[src/rtl/pong_pkg.sv]
// Shared definitions for the pong match sequencer: state codes, winner codes and
// the default score width.
package pong_pkg;

    localparam int SCORE_W_DEF = 4;
    localparam int ST_W        = 3;

    localparam logic [ST_W-1:0] ST_IDLE  = 3'd0;
    localparam logic [ST_W-1:0] ST_SERVE = 3'd1;
    localparam logic [ST_W-1:0] ST_PLAY  = 3'd2;
    localparam logic [ST_W-1:0] ST_POINT = 3'd3;
    localparam logic [ST_W-1:0] ST_OVER  = 3'd4;

    typedef enum logic [ST_W-1:0] {
        S_IDLE  = ST_IDLE,
        S_SERVE = ST_SERVE,
        S_PLAY  = ST_PLAY,
        S_POINT = ST_POINT,
        S_OVER  = ST_OVER
    } match_state_e;

    localparam logic [1:0] WIN_NONE = 2'd0;
    localparam logic [1:0] WIN_P1   = 2'd1;
    localparam logic [1:0] WIN_P2   = 2'd2;

endpackage

[src/rtl/pong_match_ctrl_if.sv]
// Game-event inputs and match-status outputs of the pong match sequencer.
// master = stimulus side (ball block, video timing, button), slave = sequencer.
interface pong_match_ctrl_if
    import pong_pkg::*;
#(
    parameter int SCORE_W = SCORE_W_DEF
);
    logic               i_frame_tick;
    logic               i_start;
    logic               i_miss_p1;
    logic               i_miss_p2;
    logic               o_ball_enable;
    logic               o_ball_reset;
    logic [SCORE_W-1:0] o_score_p1;
    logic [SCORE_W-1:0] o_score_p2;
    logic [ST_W-1:0]    o_state;
    logic [1:0]         o_winner;

    modport master (
        output i_frame_tick, i_start, i_miss_p1, i_miss_p2,
        input  o_ball_enable, o_ball_reset, o_score_p1, o_score_p2, o_state, o_winner
    );

    modport slave (
        input  i_frame_tick, i_start, i_miss_p1, i_miss_p2,
        output o_ball_enable, o_ball_reset, o_score_p1, o_score_p2, o_state, o_winner
    );
endinterface

[src/rtl/pong_match_ctrl_serve_timer.sv]
// serve_timer: counts enabled frame ticks; o_done flags the tick that brings the
// count to FRAMES. Only used when PONG_AUTO_SERVE_EN is defined.
module serve_timer #(
    parameter int FRAMES = 60
) (
    input  logic i_clk,
    input  logic i_rst_n,
    input  logic i_clr,
    input  logic i_en,
    output logic o_done
);
    localparam int              CNT_W = $clog2(FRAMES + 1);
    localparam logic [CNT_W-1:0] LAST = CNT_W'(FRAMES - 1);

    logic [CNT_W-1:0] cnt_q;

    // NOTE: state registers use non-blocking assignments so every flop samples
    // pre-edge values regardless of process ordering.
    always_ff @(posedge i_clk) begin
        if (!i_rst_n || i_clr) begin
            cnt_q <= '0;
        end else if (i_en) begin
            cnt_q <= cnt_q + CNT_W'(1);
        end
    end

    assign o_done = i_en && (cnt_q == LAST);
endmodule

[src/rtl/pong_match_ctrl.sv]
// pong_match_ctrl: match FSM (IDLE/SERVE/PLAY/POINT/OVER), score keeping and
// registered ball gating. Define PONG_AUTO_SERVE_EN for frame-timed auto-serve.
module pong_match_ctrl
    import pong_pkg::*;
#(
    parameter int SCORE_W      = SCORE_W_DEF,
    parameter int WIN_SCORE    = 9,
    parameter int SERVE_FRAMES = 60
) (
    input logic              i_clk,
    input logic              i_rst_n,
    pong_match_ctrl_if.slave bus
);
    localparam logic [SCORE_W-1:0] WIN_VAL = SCORE_W'(WIN_SCORE);

    match_state_e       state_q, state_d;
    logic [SCORE_W-1:0] score1_q, score1_d;
    logic [SCORE_W-1:0] score2_q, score2_d;
    logic [1:0]         winner_q, winner_d;
    logic               ball_en_q;
    logic               ball_rst_q;
    logic               serve_go;

`ifdef PONG_AUTO_SERVE_EN
    // Counter is held clear outside SERVE, so every SERVE entry starts from zero.
    serve_timer #(
        .FRAMES (SERVE_FRAMES)
    ) u_serve_timer (
        .i_clk   (i_clk),
        .i_rst_n (i_rst_n),
        .i_clr   (state_q != S_SERVE),
        .i_en    (bus.i_frame_tick && (state_q == S_SERVE)),
        .o_done  (serve_go)
    );
`else
    logic unused_cfg;

    assign serve_go   = bus.i_start;
    assign unused_cfg = bus.i_frame_tick ^ (SERVE_FRAMES > 0);
`endif

    // NOTE: every variable gets a default before the case, so no path leaves
    // one unassigned and no latch is inferred.
    always_comb begin
        state_d  = state_q;
        score1_d = score1_q;
        score2_d = score2_q;
        winner_d = winner_q;

        case (state_q)
            S_IDLE, S_OVER: begin
                if (bus.i_start) begin
                    state_d  = S_SERVE;
                    score1_d = '0;
                    score2_d = '0;
                    winner_d = WIN_NONE;
                end
            end
            S_SERVE: begin
                if (serve_go) state_d = S_PLAY;
            end
            S_PLAY: begin
                // A double miss is a dead ball: replay the serve, nobody scores.
                if (bus.i_miss_p1 && bus.i_miss_p2) begin
                    state_d = S_SERVE;
                end else if (bus.i_miss_p1) begin
                    score2_d = score2_q + SCORE_W'(1);
                    state_d  = S_POINT;
                end else if (bus.i_miss_p2) begin
                    score1_d = score1_q + SCORE_W'(1);
                    state_d  = S_POINT;
                end
            end
            S_POINT: begin
                if (score1_q == WIN_VAL) begin
                    state_d  = S_OVER;
                    winner_d = WIN_P1;
                end else if (score2_q == WIN_VAL) begin
                    state_d  = S_OVER;
                    winner_d = WIN_P2;
                end else begin
                    state_d = S_SERVE;
                end
            end
            default: state_d = S_IDLE;
        endcase
    end

    always_ff @(posedge i_clk) begin
        if (!i_rst_n) begin
            state_q    <= S_IDLE;
            score1_q   <= '0;
            score2_q   <= '0;
            winner_q   <= WIN_NONE;
            ball_en_q  <= 1'b0;
            ball_rst_q <= 1'b1;
        end else begin
            state_q    <= state_d;
            score1_q   <= score1_d;
            score2_q   <= score2_d;
            winner_q   <= winner_d;
            // Decoded from next-state so the outputs match the state being entered.
            ball_en_q  <= (state_d == S_PLAY);
            ball_rst_q <= (state_d == S_IDLE) || (state_d == S_SERVE);
        end
    end

    assign bus.o_state       = state_q;
    assign bus.o_score_p1    = score1_q;
    assign bus.o_score_p2    = score2_q;
    assign bus.o_winner      = winner_q;
    assign bus.o_ball_enable = ball_en_q;
    assign bus.o_ball_reset  = ball_rst_q;
endmodule
[src/flat_wrapper.sv]
// flat-port wrapper written by rule: the top's interface ports become plain ports
module pong_match_ctrl_flat import pong_pkg::*;
#(
    parameter int SCORE_W      = SCORE_W_DEF,
    parameter int WIN_SCORE    = 9,
    parameter int SERVE_FRAMES = 60
)
  (i_clk, i_rst_n, bus_i_frame_tick, bus_i_start, bus_i_miss_p1, bus_i_miss_p2, bus_o_ball_enable, bus_o_ball_reset, bus_o_score_p1, bus_o_score_p2, bus_o_state, bus_o_winner);
  pong_match_ctrl_if #(.SCORE_W(SCORE_W)) bus_i ();
  input logic i_clk;
  input logic i_rst_n;
  input wire logic [$bits(bus_i.i_frame_tick)-1:0] bus_i_frame_tick;
  input wire logic [$bits(bus_i.i_start)-1:0] bus_i_start;
  input wire logic [$bits(bus_i.i_miss_p1)-1:0] bus_i_miss_p1;
  input wire logic [$bits(bus_i.i_miss_p2)-1:0] bus_i_miss_p2;
  output wire logic [$bits(bus_i.o_ball_enable)-1:0] bus_o_ball_enable;
  output wire logic [$bits(bus_i.o_ball_reset)-1:0] bus_o_ball_reset;
  output wire logic [$bits(bus_i.o_score_p1)-1:0] bus_o_score_p1;
  output wire logic [$bits(bus_i.o_score_p2)-1:0] bus_o_score_p2;
  output wire logic [$bits(bus_i.o_state)-1:0] bus_o_state;
  output wire logic [$bits(bus_i.o_winner)-1:0] bus_o_winner;
  assign bus_i.i_frame_tick = bus_i_frame_tick;
  assign bus_i.i_start = bus_i_start;
  assign bus_i.i_miss_p1 = bus_i_miss_p1;
  assign bus_i.i_miss_p2 = bus_i_miss_p2;
  assign bus_o_ball_enable = bus_i.o_ball_enable;
  assign bus_o_ball_reset = bus_i.o_ball_reset;
  assign bus_o_score_p1 = bus_i.o_score_p1;
  assign bus_o_score_p2 = bus_i.o_score_p2;
  assign bus_o_state = bus_i.o_state;
  assign bus_o_winner = bus_i.o_winner;
  pong_match_ctrl #(.SCORE_W(SCORE_W), .WIN_SCORE(WIN_SCORE), .SERVE_FRAMES(SERVE_FRAMES)) u_core (.i_clk(i_clk), .i_rst_n(i_rst_n), .bus(bus_i));
endmodule
[config.mk]
export PLATFORM = asap7
export DESIGN_NAME = pong_match_ctrl_flat
export DESIGN_NICKNAME = d
export VERILOG_FILES = /design/src/rtl/pong_pkg.sv /design/src/rtl/pong_match_ctrl_if.sv /design/src/rtl/pong_match_ctrl_serve_timer.sv /design/src/rtl/pong_match_ctrl.sv /design/src/flat_wrapper.sv
export SDC_FILE = /design/constraint.sdc
export NUM_CORES = 1
export LEC_CHECK = 0
export ABC_AREA = 1
export BUFFER_PORTS_ARGS = -buffer_cell BUFx3_ASAP7_75t_R
export CORE_ASPECT_RATIO = 1.25
export CORE_MARGIN = 3
export CORE_UTILIZATION = 38
export CORNER = TC
export DETAILED_ROUTE_END_ITERATION = 12
export MAX_ROUTING_LAYER = M5
export PLACE_DENSITY_LB_ADDON = 0.08
export SLEW_MARGIN = 20
export SYNTH_ARGS = -nofsm -noshare
export SYNTH_HDL_FRONTEND = slang
export SYNTH_SLANG_ARGS = --single-unit
[constraint.sdc]
# times in ps, capacitances in fF
create_clock -name i_clk -period 288 [get_ports i_clk]
set_clock_uncertainty 10 [all_clocks]
set_input_delay 28.8 -clock i_clk [delete_from_list [all_inputs] [get_ports i_clk]]
set_output_delay 28.8 -clock i_clk [all_outputs]
set_load 1 [all_outputs]
After elaboration in Yosys (flattened, before gate mapping)
Index checks and enable logic that the tools add are counted.
{"block": "classes", "n_eq_ne": 14, "reduce_logical": 10, "mux": 20, "addsub": 2}
{"operator": "two-way mux 4 bit", "count": 6}
{"operator": "two-way mux 3 bit", "count": 7}
{"operator": "one-hot mux 4 bit (2 select lines)", "count": 2}
{"operator": "one-hot mux 3 bit (4 select lines)", "count": 1}
{"operator": "!= test 2 bit (second input constant)", "count": 5}
{"operator": "== test 3 x 2 -> 1 bit (second input constant)", "count": 3}
{"operator": "adder 4 x 1 -> 4 bit (second input constant)", "count": 2}
{"operator": "== test 4 bit (second input constant)", "count": 2}
{"operator": "== test 3 x 1 -> 1 bit (second input constant)", "count": 2}
{"operator": "zero test 3 bit", "count": 2}
{"operator": "two-way mux 2 bit", "count": 3}
{"operator": "AND reduction 5 bit", "count": 1}
{"operator": "one-hot mux 2 bit (2 select lines)", "count": 1}
{"operator": "AND reduction 4 bit", "count": 1}
{"operator": "nonzero test 2 bit", "count": 2}
{"operator": "== test 3 bit (second input constant)", "count": 1}
{"operator": "!= test 3 x 1 -> 1 bit (second input constant)", "count": 1}
{"operator": "AND reduction 3 bit", "count": 1}
{"operator": "OR reduction 2 bit", "count": 1}
{"operator": "logical AND 1 bit", "count": 1}
{"operator": "logical OR 1 bit", "count": 1}
{"block": "word_totals", "output_inout_bits": 15, "regBits": 15, "input_bits": 6, "elab_cells": 52}

Longest topological paths before layout
Gate-level depths: netlist of run 1.
{"block": "depth", "word_depth": 6, "depth_mapped": 7, "mapped_depth_nobuf": 7}

Worst setup path before layout of run 1
Ideal clock, no wire load.
{"block": "synth_path", "path_kind": "register to register", "startpoint": "reg u_core.state_q[2], in the netlist u_core.bus.o_state[2]", "endpoint": "reg u_core.score2_q[0], in the netlist u_core.bus.o_score_p2[0]", "setup_time_ps": 8.5, "arrival_time_ps": 230.3, "slack_ps": 39.2, "path_stages_with_launch": 8, "period_less_slack_ps": 248.8, "required_ps": 269.5, "path_buffers": 1, "path_cell_list": "DFFHQNx1 -> NAND2x2 -> NOR2x2 -> BUFx6f -> AOI21x1 -> NOR2x2 -> NAND2x1 -> AOI21x1"}
{"block": "synth_between", "elab_chain_len": 4, "word_cells_on_any_way": 10, "classes_between": "eq/ne (5); mux (1); reduce/logical (4)"}
{"item": "start, declared", "line": "pong_match_ctrl.sv:16", "source": "match_state_e state_q, state_d;"}
{"item": "start signal, assigned", "line": "pong_match_ctrl.sv:98", "source": "state_q <= state_d;"}
{"item": "== test 3 bit or zero test 3 bit (tied branches)", "line": "pong_match_ctrl.sv:50", "source": "case (state_q)"}
{"item": "OR reduction 2 bit", "line": "pong_match_ctrl.sv:50"}
{"item": "!= test 2 bit (no line) or nonzero test 2 bit (tied branches)"}
{"item": "AND reduction 4 bit (no line)"}
{"item": "end signal, assigned", "line": "pong_match_ctrl.sv:100", "source": "score2_q <= score2_d;"}
{"item": "end, declared", "line": "pong_match_ctrl.sv:18", "source": "logic [SCORE_W-1:0] score2_q, score2_d;"}
Parallel ways exist; a longest one is shown, timed or not.
A chain may end at the register's enable or synchronous reset.

Final worst setup path of run 1
Same ends and word-level chain as after synthesis.

==> key figures, run 1 <==
Timing
  – TNS Setup: 0 ps
  – Fin crit period: 249.1 ps
  – Final hold violation count: 0
  – Max Slew Vio Count: 0
  – RSZ-0062 raised after global routing: false
  – Final period utilization: 86.49%
  – Worst relative slew slack: 60.77%
  – Worst-Margin Slew: 125.6 ps
  – Final setup viols: 0
  – Fmax: 4014 MHz

Die
  – Core area: 37.91 um^2
  – Starting Density: 39.96%
  – Row Count: 25
  – Die span in x: 11.65 um
  – Die height: 13.06 um
  – Die area: 152.1 um^2
  – Num ports: 21

Route
  – M4 wire length: 27 um
  – Drt drc: 0
  – Initial drt markers: 14
  – Pre-Repair DR Iteration Count: 2
  – M2 WL: 106 um
  – WL final: 296 um
  – ANT nets after route: 0
  – M3 WL post-DR: 149 um
  – Vias per inst: 5.039
  – Via count: 1038
  – DR WL/cell: 1.437 um

Logic synthesis
  – Most instantiated cells after synthesis: NAND2x1 (21), INVx1 (20), AOI21x1 (16)
  – FF+latch count, synth: 15
  – Synth Area per Inst: 0.1148 um^2
  – Post-Syn Area: 15.15 um^2
  – Synth area leaders: DFFHQNx1 (29%), AOI21x1 (12%), NAND2x1 (12%)
  – Register area share after synthesis: 28.87%
  – Syn Nets: 138
  – Predominant post-synthesis flop cell: DFFHQNx1
  – Warnings, synthesis: 1
  – Fraction of registers with async set/reset: 0%
  – Synth unique cells: 19
  – Most common cell in the netlist: NAND2x1
  – Yosys top cell area share: 28.87%
  – Mapped Cells: 132
  – Area leader, netlist: DFFHQNx1

Power and ir drop
  – Seq pwr share: 47.8%
  – P_leak: 0.01740 uW
  – Peak VDD IR: 3.499 mV
  – Pwr/cell area: 7247 mW/mm^2
  – Comb pwr share: 18.1%
  – Net Sw Frac: 28.43%
  – Total power: 135.8 uW
  – NetSw: 38.60 uW
  – Clock share of power: 34.2%
  – Internal power: 97.16 uW

Worst setup path
  – Crit Reg-Reg Startpoint: u_core.bus.o_state[2]$_SDFF_PN0_
  – CP arrival: 277 ps
  – CP Class: flop to flop
  – Worst path max stage delay: 74 ps
  – Crit path required time: 316 ps
  – Worst-path fanout max: 8
  – FF-to-FF path depth: 7
  – Critical Path Start Type: flop
  – Cell chain of the critical path: NAND2x2 > NOR2x2 > NAND2x1 > INVx1 > BUFx3 > OAI21x1 > AOI21x1
  – Worst reg2reg endpoint: u_core.bus.o_score_p2[0]$_SDFFE_PN0P_
  – Slowest-stage cell, CP: DFFHQNx1
  – Reg2reg setup slack: 39 ps
  – Setup crit end kind: flop

Cells and area
  – Fin area: 18.74 um^2
  – Layout cell share with drive strength beyond 1: 30.13%
  – Diodes inserted: 0
  – Area growth from synthesis to layout: 23.67%
  – Fillers: 248
  – Nets: 163

Hold path
  – Hold EP: u_core.bus.o_score_p1[0]$_SDFFE_PN0P_
  – Worst Min Path Start: i_rst_n
  – Min-delay worst type: primary input to flop
  – Hold Path Stages: 4

Clock network
  – Total CTS buffers: 3
  – Post-cts sizing count: 0
  – Root Driver: BUFx2
  – H-Tree Depth: 1
  – Clk slew on worst S/H paths: 31 ps
  – Worst-skew pair later-pin latency: 45 ps
  – CTS tree: done
  – Clock tree buffer depth: 2
  – Sink Count: 15

GRT
  – Largest net degree at the start of global routing: 11
  – Grt ovf: 0
  – GRT Total Usage: 3.245%
  – Vias in the first global route: 1072
  – Global-route wire length before repair: 479 um

Place
  – Routability cong.: 0.5076
  – Placed wire-length estimate: 258.7 um
  – Placed Area: 18.17 um^2
  – Buffers on Ports: 19

Flow run
  – Max_cap viols: 0

Run status
  – Outcome: completed
==> layout by cell type, fill, tap and decap left out, types with 4 or more instances in the layout <==
master and count:
BUFx2 5, NAND2x1 21, BUFx3 22, OA21x2 5, AOI21x1 16, NAND3x1 4, INVx1 20, OAI21x1 11
AND2x2 7, DFFHQNx1 15, NOR2x1 15
==> per-layer routing <==
metal  part of all wire [%]  GRT usage (%)
M7                        0              -
M6                        0              -
M5                      4.1         0.9361
M4                      9.1          1.435
M3                       50          5.113
M2                       36          4.639
==> how the worst max path moves through the flow <==
stage	from	to	slack, ps	depth (start not counted)
2_1_floorplan	u_core.bus.o_state[2]$_SDFF_PN0_	u_core.bus.o_score_p2[0]$_SDFFE_PN0P_	39	7
3_3_place_gp	u_core.bus.o_state[2]$_SDFF_PN0_	u_core.bus.o_score_p2[2]$_SDFFE_PN0P_	46	7
3_5_place_dp	u_core.bus.o_state[2]$_SDFF_PN0_	u_core.bus.o_score_p2[1]$_SDFFE_PN0P_	45	7
4_1_cts	u_core.bus.o_state[2]$_SDFF_PN0_	u_core.bus.o_score_p2[1]$_SDFFE_PN0P_	37	7
5_1_grt	u_core.bus.o_state[2]$_SDFF_PN0_	u_core.bus.o_score_p2[1]$_SDFFE_PN0P_	25	7
6_report	u_core.bus.o_state[2]$_SDFF_PN0_	u_core.bus.o_score_p2[0]$_SDFFE_PN0P_	39	7
==> sequential cells by signal, summed over array words and instances (netlist names) <==
register	count
u_core.bus.o_state	3
u_core.bus.o_score_p2	4
u_core.bus.o_ball_enable	1
u_core.bus.o_score_p1	4
u_core.bus.o_winner	2
u_core.bus.o_ball_reset	1
==> cell type report <==
type | instances | area [um^2] | area share (%)
timing repair buffer | 24 | 2.070 | 11.05
tap | 50 | 1.458 | 7.782
clock buffer | 4 | 0.4228 | 2.257
sequential | 15 | 4.374 | 23.35
multi-input combinational | 91 | 9.419 | 50.27
inverter | 22 | 0.9914 | 5.292
==> critical path, delay by kind of cell, from the launching register on <==
family | cells | cell delay [ps]
flops | 1 | 74
buf+inv | 2 | 51
compound gates | 2 | 29
simple gates | 3 | 78
==> what timing repair did <==
| action | in CTS | in global routing |
|---|---|---|
| hold buffers | 2 | 0 |
| setup buffers | 0 | 0 |
| hold endpoints to repair | 4 | 0 |
==> power groups by stage <==
| stage | combinational, uW | sequential, uW | clock [uW] |
|---|---|---|---|
| floorplan | 18.6 | 67.3 | 0 |
| global placement | 24.4 | 67.5 | 0 |
| detailed placement | 24.6 | 67.6 | 0 |
| CTS | 25.1 | 64.8 | 48.2 |
| global route | 26.2 | 64.8 | 49.3 |
| finish | 24.5 | 64.8 | 46.4 |
==> cells by family after synthesis <==
| logic type | synth area share (%) |
|---|---|
| AOI/OAI and AO/OA | 25.31 |
| xor gates and xnor gates | 1.059 |
| buffers and inverters | 8.951 |
| DFF | 28.87 |
| and+or+nand+nor | 35.80 |
==> metrics by stage <==
step                setup slack [ps]  utilization (%)  std cells  hold WS, ps
floorplan                      39.20                -        132        38.86
global placement               45.62            47.92        200        36.93
detailed placement             44.80            47.92        200        37.25
CTS                            37.07            49.42        206        3.974
global route                   24.90            49.42        206        4.626
finish                         38.90            49.42        206        4.983
(Power assumes the default switching activity.)
==> run 2, diff against run 1 <==
Settings changed: ABC_AREA 1 to unset.
==> run 2 against run 1 <==
  * Core utilization decreased by 0.18 points
  * Via count is essentially flat
  * Global-route usage increased by 0.24 points
  * Critical endpoint is now u_core.bus.o_ball_enable$_SDFF_PN0_
  * Maximum frequency up 2.8%
  * Largest power group unchanged
  * Sequential power grew 0.8%
  * Area after synthesis is 10% lower
==> key figures, run 2 <==
Cells and area
  – Reg area: 4.374 um^2
  – Diodes inserted: 0
  – Area growth from synthesis to layout: 19.09%
  – Multi-input logic area: 7.494 um^2
  – Commonest non-fill, non-tap cell in the layout: BUFx3
  – Fin area: 16.18 um^2
  – Fillers: 208
  – Layout cell share with drive strength beyond 1: 39.23%
  – Nets: 137
  – Most frequent cells in the layout: BUFx3 (19), DFFHQNx1 (15), INVx1 (11)

Worst setup path
  – CP Class: flop to flop
  – Worst-path fanout max: 7
  – Worst path max stage delay: 79 ps
  – Slowest-stage cell, CP: DFFHQNx1
  – CP arrival: 264 ps
  – FF-to-FF path depth: 4
  – Cell chain of the critical path: NAND2x1 > OR2x2 > AND3x1 > AND3x2
  – Critical Path Start Type: flop
  – Crit path required time: 310 ps
  – Setup crit end kind: flop

Timing
  – Fin crit period: 242.4 ps
  – TNS Setup: 0 ps
  – RSZ-0062 raised after global routing: false
  – Fmax: 4126 MHz
  – Worst relative slew slack: 75.87%
  – Final hold violation count: 0
  – Worst-Margin Slew: 77.22 ps
  – Final setup viols: 0
  – Max Slew Vio Count: 0
  – Final period utilization: 84.16%

Flow run
  – Max_cap viols: 0

Logic synthesis
  – Fraction of registers with async set/reset: 0%
  – Synth area leaders: DFFHQNx1 (32%), AND3x1 (6.4%), AO21x1 (5.2%)
  – Post-Syn Area: 13.59 um^2
  – Predominant post-synthesis flop cell: DFFHQNx1
  – Mapped Cells: 113
  – Warnings, synthesis: 1
  – Most instantiated cells after synthesis: DFFHQNx1 (15), INVx1 (11), AND3x1 (10)
  – Syn Nets: 119
  – Yosys top cell area share: 32.19%
  – Register area share after synthesis: 32.19%
  – Area leader, netlist: DFFHQNx1
  – Most common cell in the netlist: DFFHQNx1
  – Synth Area per Inst: 0.1203 um^2
  – FF+latch count, synth: 15
  – Synth unique cells: 29

GRT
  – Global-route wire length before repair: 495 um
  – GRT Total Usage: 3.488%
  – Grt ovf: 0
  – Largest net degree at the start of global routing: 22
  – Vias in the first global route: 1025

Run status
  – Outcome: completed

Hold path
  – Min-delay worst type: primary input to flop
  – Hold Path Stages: 2

Die
  – Die area: 143.9 um^2
  – Die span in x: 11.35 um
  – Core area: 32.86 um^2
  – Die height: 12.69 um
  – Num ports: 21
  – Starting Density: 41.35%
  – Row Count: 23

Route
  – Via count: 1037
  – DR WL/cell: 1.739 um
  – ANT nets after route: 0
  – Initial drt markers: 16
  – WL final: 306 um
  – Drt drc: 0
  – Pre-Repair DR Iteration Count: 2
  – Vias per inst: 5.892

Clock network
  – Clk slew on worst S/H paths: 27 ps
  – # hold bufs at CTS: 0
  – CTS tree: done
  – Total CTS buffers: 3
  – Sink Count: 15
  – Worst-skew pair later-pin latency: 43 ps
  – Root Driver: BUFx2
  – Clock tree buffer depth: 2
  – H-Tree Depth: 1
  – Post-cts sizing count: 0
  – Post CTS Setup Buffer Count: 0

Power and ir drop
  – Pwr/cell area: 7223 mW/mm^2
  – P_leak: 0.01558 uW
  – Peak VDD IR: 3.668 mV

Place
  – Placed Area: 15.89 um^2
  – Buffers on Ports: 19
  – Placed wire-length estimate: 243.2 um
  – Routability cong.: 0.4993
[run 2: changes by cell type after synthesis, moves of 4 or more]
cell,before,now
AOI21x1,16,1
NOR2x1,15,5
AND5x1,0,4
NAND2x1,21,1
OR4x1,2,6
AND3x1,3,10
AND4x1,0,6
INVx1,20,11
OAI21x1,11,1
AO21x1,2,8
[run 2: cell type report]
cell class,instances,area share (%)
Tap cell,46,8.288
Multi-Input combinational cell,73,46.31
Inverter,19,6.306
Clock buffer,4,1.802
Sequential cell,15,27.03
Timing Repair Buffer,19,10.27
[run 2: cell families after synthesis]
logic type | Yosys count | share of synthesized area, %
DFF | 15 | 32.19
buffers and inverters | 25 | 12.66
AOI/OAI and AO/OA | 26 | 22.10
and+or+nand+nor | 47 | 33.05
[run 2: metal layers]
metal | track usage (%) | routed length (um)
M7 | - | 0
M6 | - | 0
M5 | 0.8519 | 9
M4 | 1.930 | 41
M3 | 5.076 | 140
M2 | 5.275 | 114
[run 2: report_power, final]
part	internal [uW]	switching [uW]	leakage [uW]
registers	63.1	2.18	0.00329
clock network	14.1	19.5	0.000273
logic	7.96	9.99	0.0120
[run 2: worst max-delay path, delay by kind of cell, from the launching register on]
| kind | cells | cell delay (ps) |
|---|---|---|
| flip-flops | 1 | 79 |
| AND/OR/NAND/NOR | 4 | 140 |
[run 2: worst paths after layout]
check / start / end / slack, ps
worst max register to register: u_core.bus.o_state[1]$_SDFF_PN0_ / u_core.bus.o_ball_enable$_SDFF_PN0_ / 46
worst min-delay path: i_rst_n / u_core.bus.o_ball_reset$_SDFF_PN1_ / 7
worst min register to register: u_core.bus.o_winner[1]$_SDFFE_PN0P_ / u_core.bus.o_winner[1]$_SDFFE_PN0P_ / 56
worst max-delay path: u_core.bus.o_state[1]$_SDFF_PN0_ / u_core.bus.o_ball_enable$_SDFF_PN0_ / 46
[run 2: through the flow]
step / hold WS, ps / cells / worst slack, ps / power (uW) / util [%]
2_1_floorplan: 38.41 / 113 / 59.03 / 82.58 / -
4_1_cts: 6.164 / 176 / 47.04 / 118.0 / 49.25
5_1_grt: 9.007 / 176 / 38.11 / 121.3 / 49.25
3_3_place_gp: 55.98 / 172 / 46.61 / 86.00 / 48.36
6_report: 7.194 / 176 / 45.61 / 116.9 / 49.25
3_5_place_dp: 55.96 / 172 / 46.99 / 86.00 / 48.36
==> run 3, diff against run 2 <==
Clock period 288 ps to 241 ps, I/O delays scaled along.
==> run 3 against run 2 <==
  * Sequential cell count unchanged
  * Clock-buffer cell count did not move
  * Maximum frequency rose by 5.0%
  * Via count increased by 7.7%
  * Largest cell class unchanged
==> key figures, run 3 (synthesis gave the netlist of run 2 again) <==
Run status
  – Outcome: completed

Timing
  – Fin crit period: 230.9 ps
  – Final period utilization: 95.83%
  – Max Slew Vio Count: 0
  – Fmax: 4330 MHz
  – TNS Setup: 0 ps
  – Worst relative slew slack: 79.94%
  – Worst-Margin Slew: 64.20 ps
  – Final setup viols: 0
  – RSZ-0062 raised after global routing: false
  – Final hold violation count: 0

Worst setup path
  – Critical Path Start Type: flop
  – CP arrival: 262 ps
  – Reg2reg setup slack: 10 ps
  – Setup crit end kind: flop
  – CP Class: flop to flop
  – Worst-path fanout max: 6
  – Crit path required time: 272 ps

Cells and area
  – Fillers: 204
  – Diodes inserted: 0
  – Reg area: 4.374 um^2
  – Most frequent cells in the layout: BUFx3 (28), DFFHQNx1 (15), INVx1 (11)
  – Multi-input logic area: 7.494 um^2
  – Area growth from synthesis to layout: 24.89%
  – Layout cell share with drive strength beyond 1: 43.17%
  – Commonest non-fill, non-tap cell in the layout: BUFx3
  – Nets: 146
  – Fin area: 16.97 um^2

Clock network
  – H-Tree Depth: 1
  – Sink Count: 15
  – Clk slew on worst S/H paths: 29 ps
  – Post-cts sizing count: 0
  – CTS tree: done
  – Post CTS Setup Buffer Count: 0
  – # hold bufs at CTS: 0
  – Clock tree buffer depth: 2
  – Total CTS buffers: 3
  – Worst-skew pair later-pin latency: 44 ps
  – Root Driver: BUFx2

Die
  – Num ports: 21
  – Die span in x: 11.35 um
  – Die area: 143.9 um^2
  – Core area: 32.86 um^2
  – Die height: 12.69 um
  – Row Count: 23
  – Starting Density: 41.35%

Hold path
  – Min-delay worst type: primary input to flop

Route
  – Initial drt markers: 44
  – Drt drc: 0
  – DR WL/cell: 1.719 um
  – WL final: 318 um
  – M4 wire length: 41 um
  – Pre-Repair DR Iteration Count: 2
  – Vias per inst: 6.038
  – M2 WL: 111 um
  – M3 WL post-DR: 160 um
  – ANT nets after route: 0
  – Via count: 1117

GRT
  – Vias in the first global route: 1089
  – Global-route wire length before repair: 503 um
  – GRT Total Usage: 3.543%
  – Largest net degree at the start of global routing: 22
  – Grt ovf: 0

Place
  – Placed wire-length estimate: 256.1 um
  – Routability cong.: 0.5093
  – Buffers on Ports: 19
  – Placed Area: 16.68 um^2

Power and ir drop
  – Pwr/cell area: 8444 mW/mm^2
  – Peak VDD IR: 4.850 mV
  – P_leak: 0.01717 uW

Flow run
  – Max_cap viols: 0
## run 3: cell types whose count changed in the layout (fill, tap and decap cells not counted), sizes merged
cell / change
BUF: +9
## run 3: stage by stage
stage                     power (uW)  instances  setup slack (ps)  hold WS [ps]  util (%)
after global placement         105.4        181             15.58         53.47     50.75
after floorplan                98.68        113             12.03         33.71         -
after CTS                      143.7        185             11.44         1.846     51.64
after detailed placement       105.4        181             16.12         53.85     50.75
final                          143.3        185             10.05         1.367     51.64
after global routing           146.8        185             5.457         4.525     51.64
## run 3: worst paths after layout
path                                                             to                                 from  cells after the start
worst min-delay path             u_core.bus.o_ball_reset$_SDFF_PN1_                              i_rst_n                      2
worst max-delay path            u_core.bus.o_winner[0]$_SDFFE_PN0P_     u_core.bus.o_state[0]$_SDFF_PN0_                      4
worst max register to register  u_core.bus.o_winner[0]$_SDFFE_PN0P_     u_core.bus.o_state[0]$_SDFF_PN0_                      4
worst min register to register  u_core.bus.o_winner[1]$_SDFFE_PN0P_  u_core.bus.o_winner[1]$_SDFFE_PN0P_                      2
## run 3: cell type report
cell class	count	share of cell area [%]
clock buffer	4	1.718
multi-input combinational	73	44.16
inverter	19	6.014
timing repair buffer	28	14.43
sequential	15	25.77
tap	46	7.904
## run 3: routing by layer
metal / vias to the layer above / share of wire (%) / global-route usage, %
M3: 49 / 50 / 5.467
M1: 458 / - / -
M2: 596 / 35 / 5.030
M4: 14 / 13 / 2.072
M5: 0 / 1.6 / 0.7145
M7: - / 0 / -
M6: 0 / 0 / -
## run 3: worst max-delay path, stage by stage (launching register included)
cell      delay (ps)
DFFHQNx1          75
BUFx3             33
OR3x1             44
OA211x2           40
OA21x2            24
## run 3: power breakdown
group          switching (uW)  leakage (uW)  internal, uW
Combinational            13.3        0.0136          11.7
Sequential               1.74       0.00329          75.4
Clock                    24.2      0.000273          16.9
Total                    39.3        0.0172           104
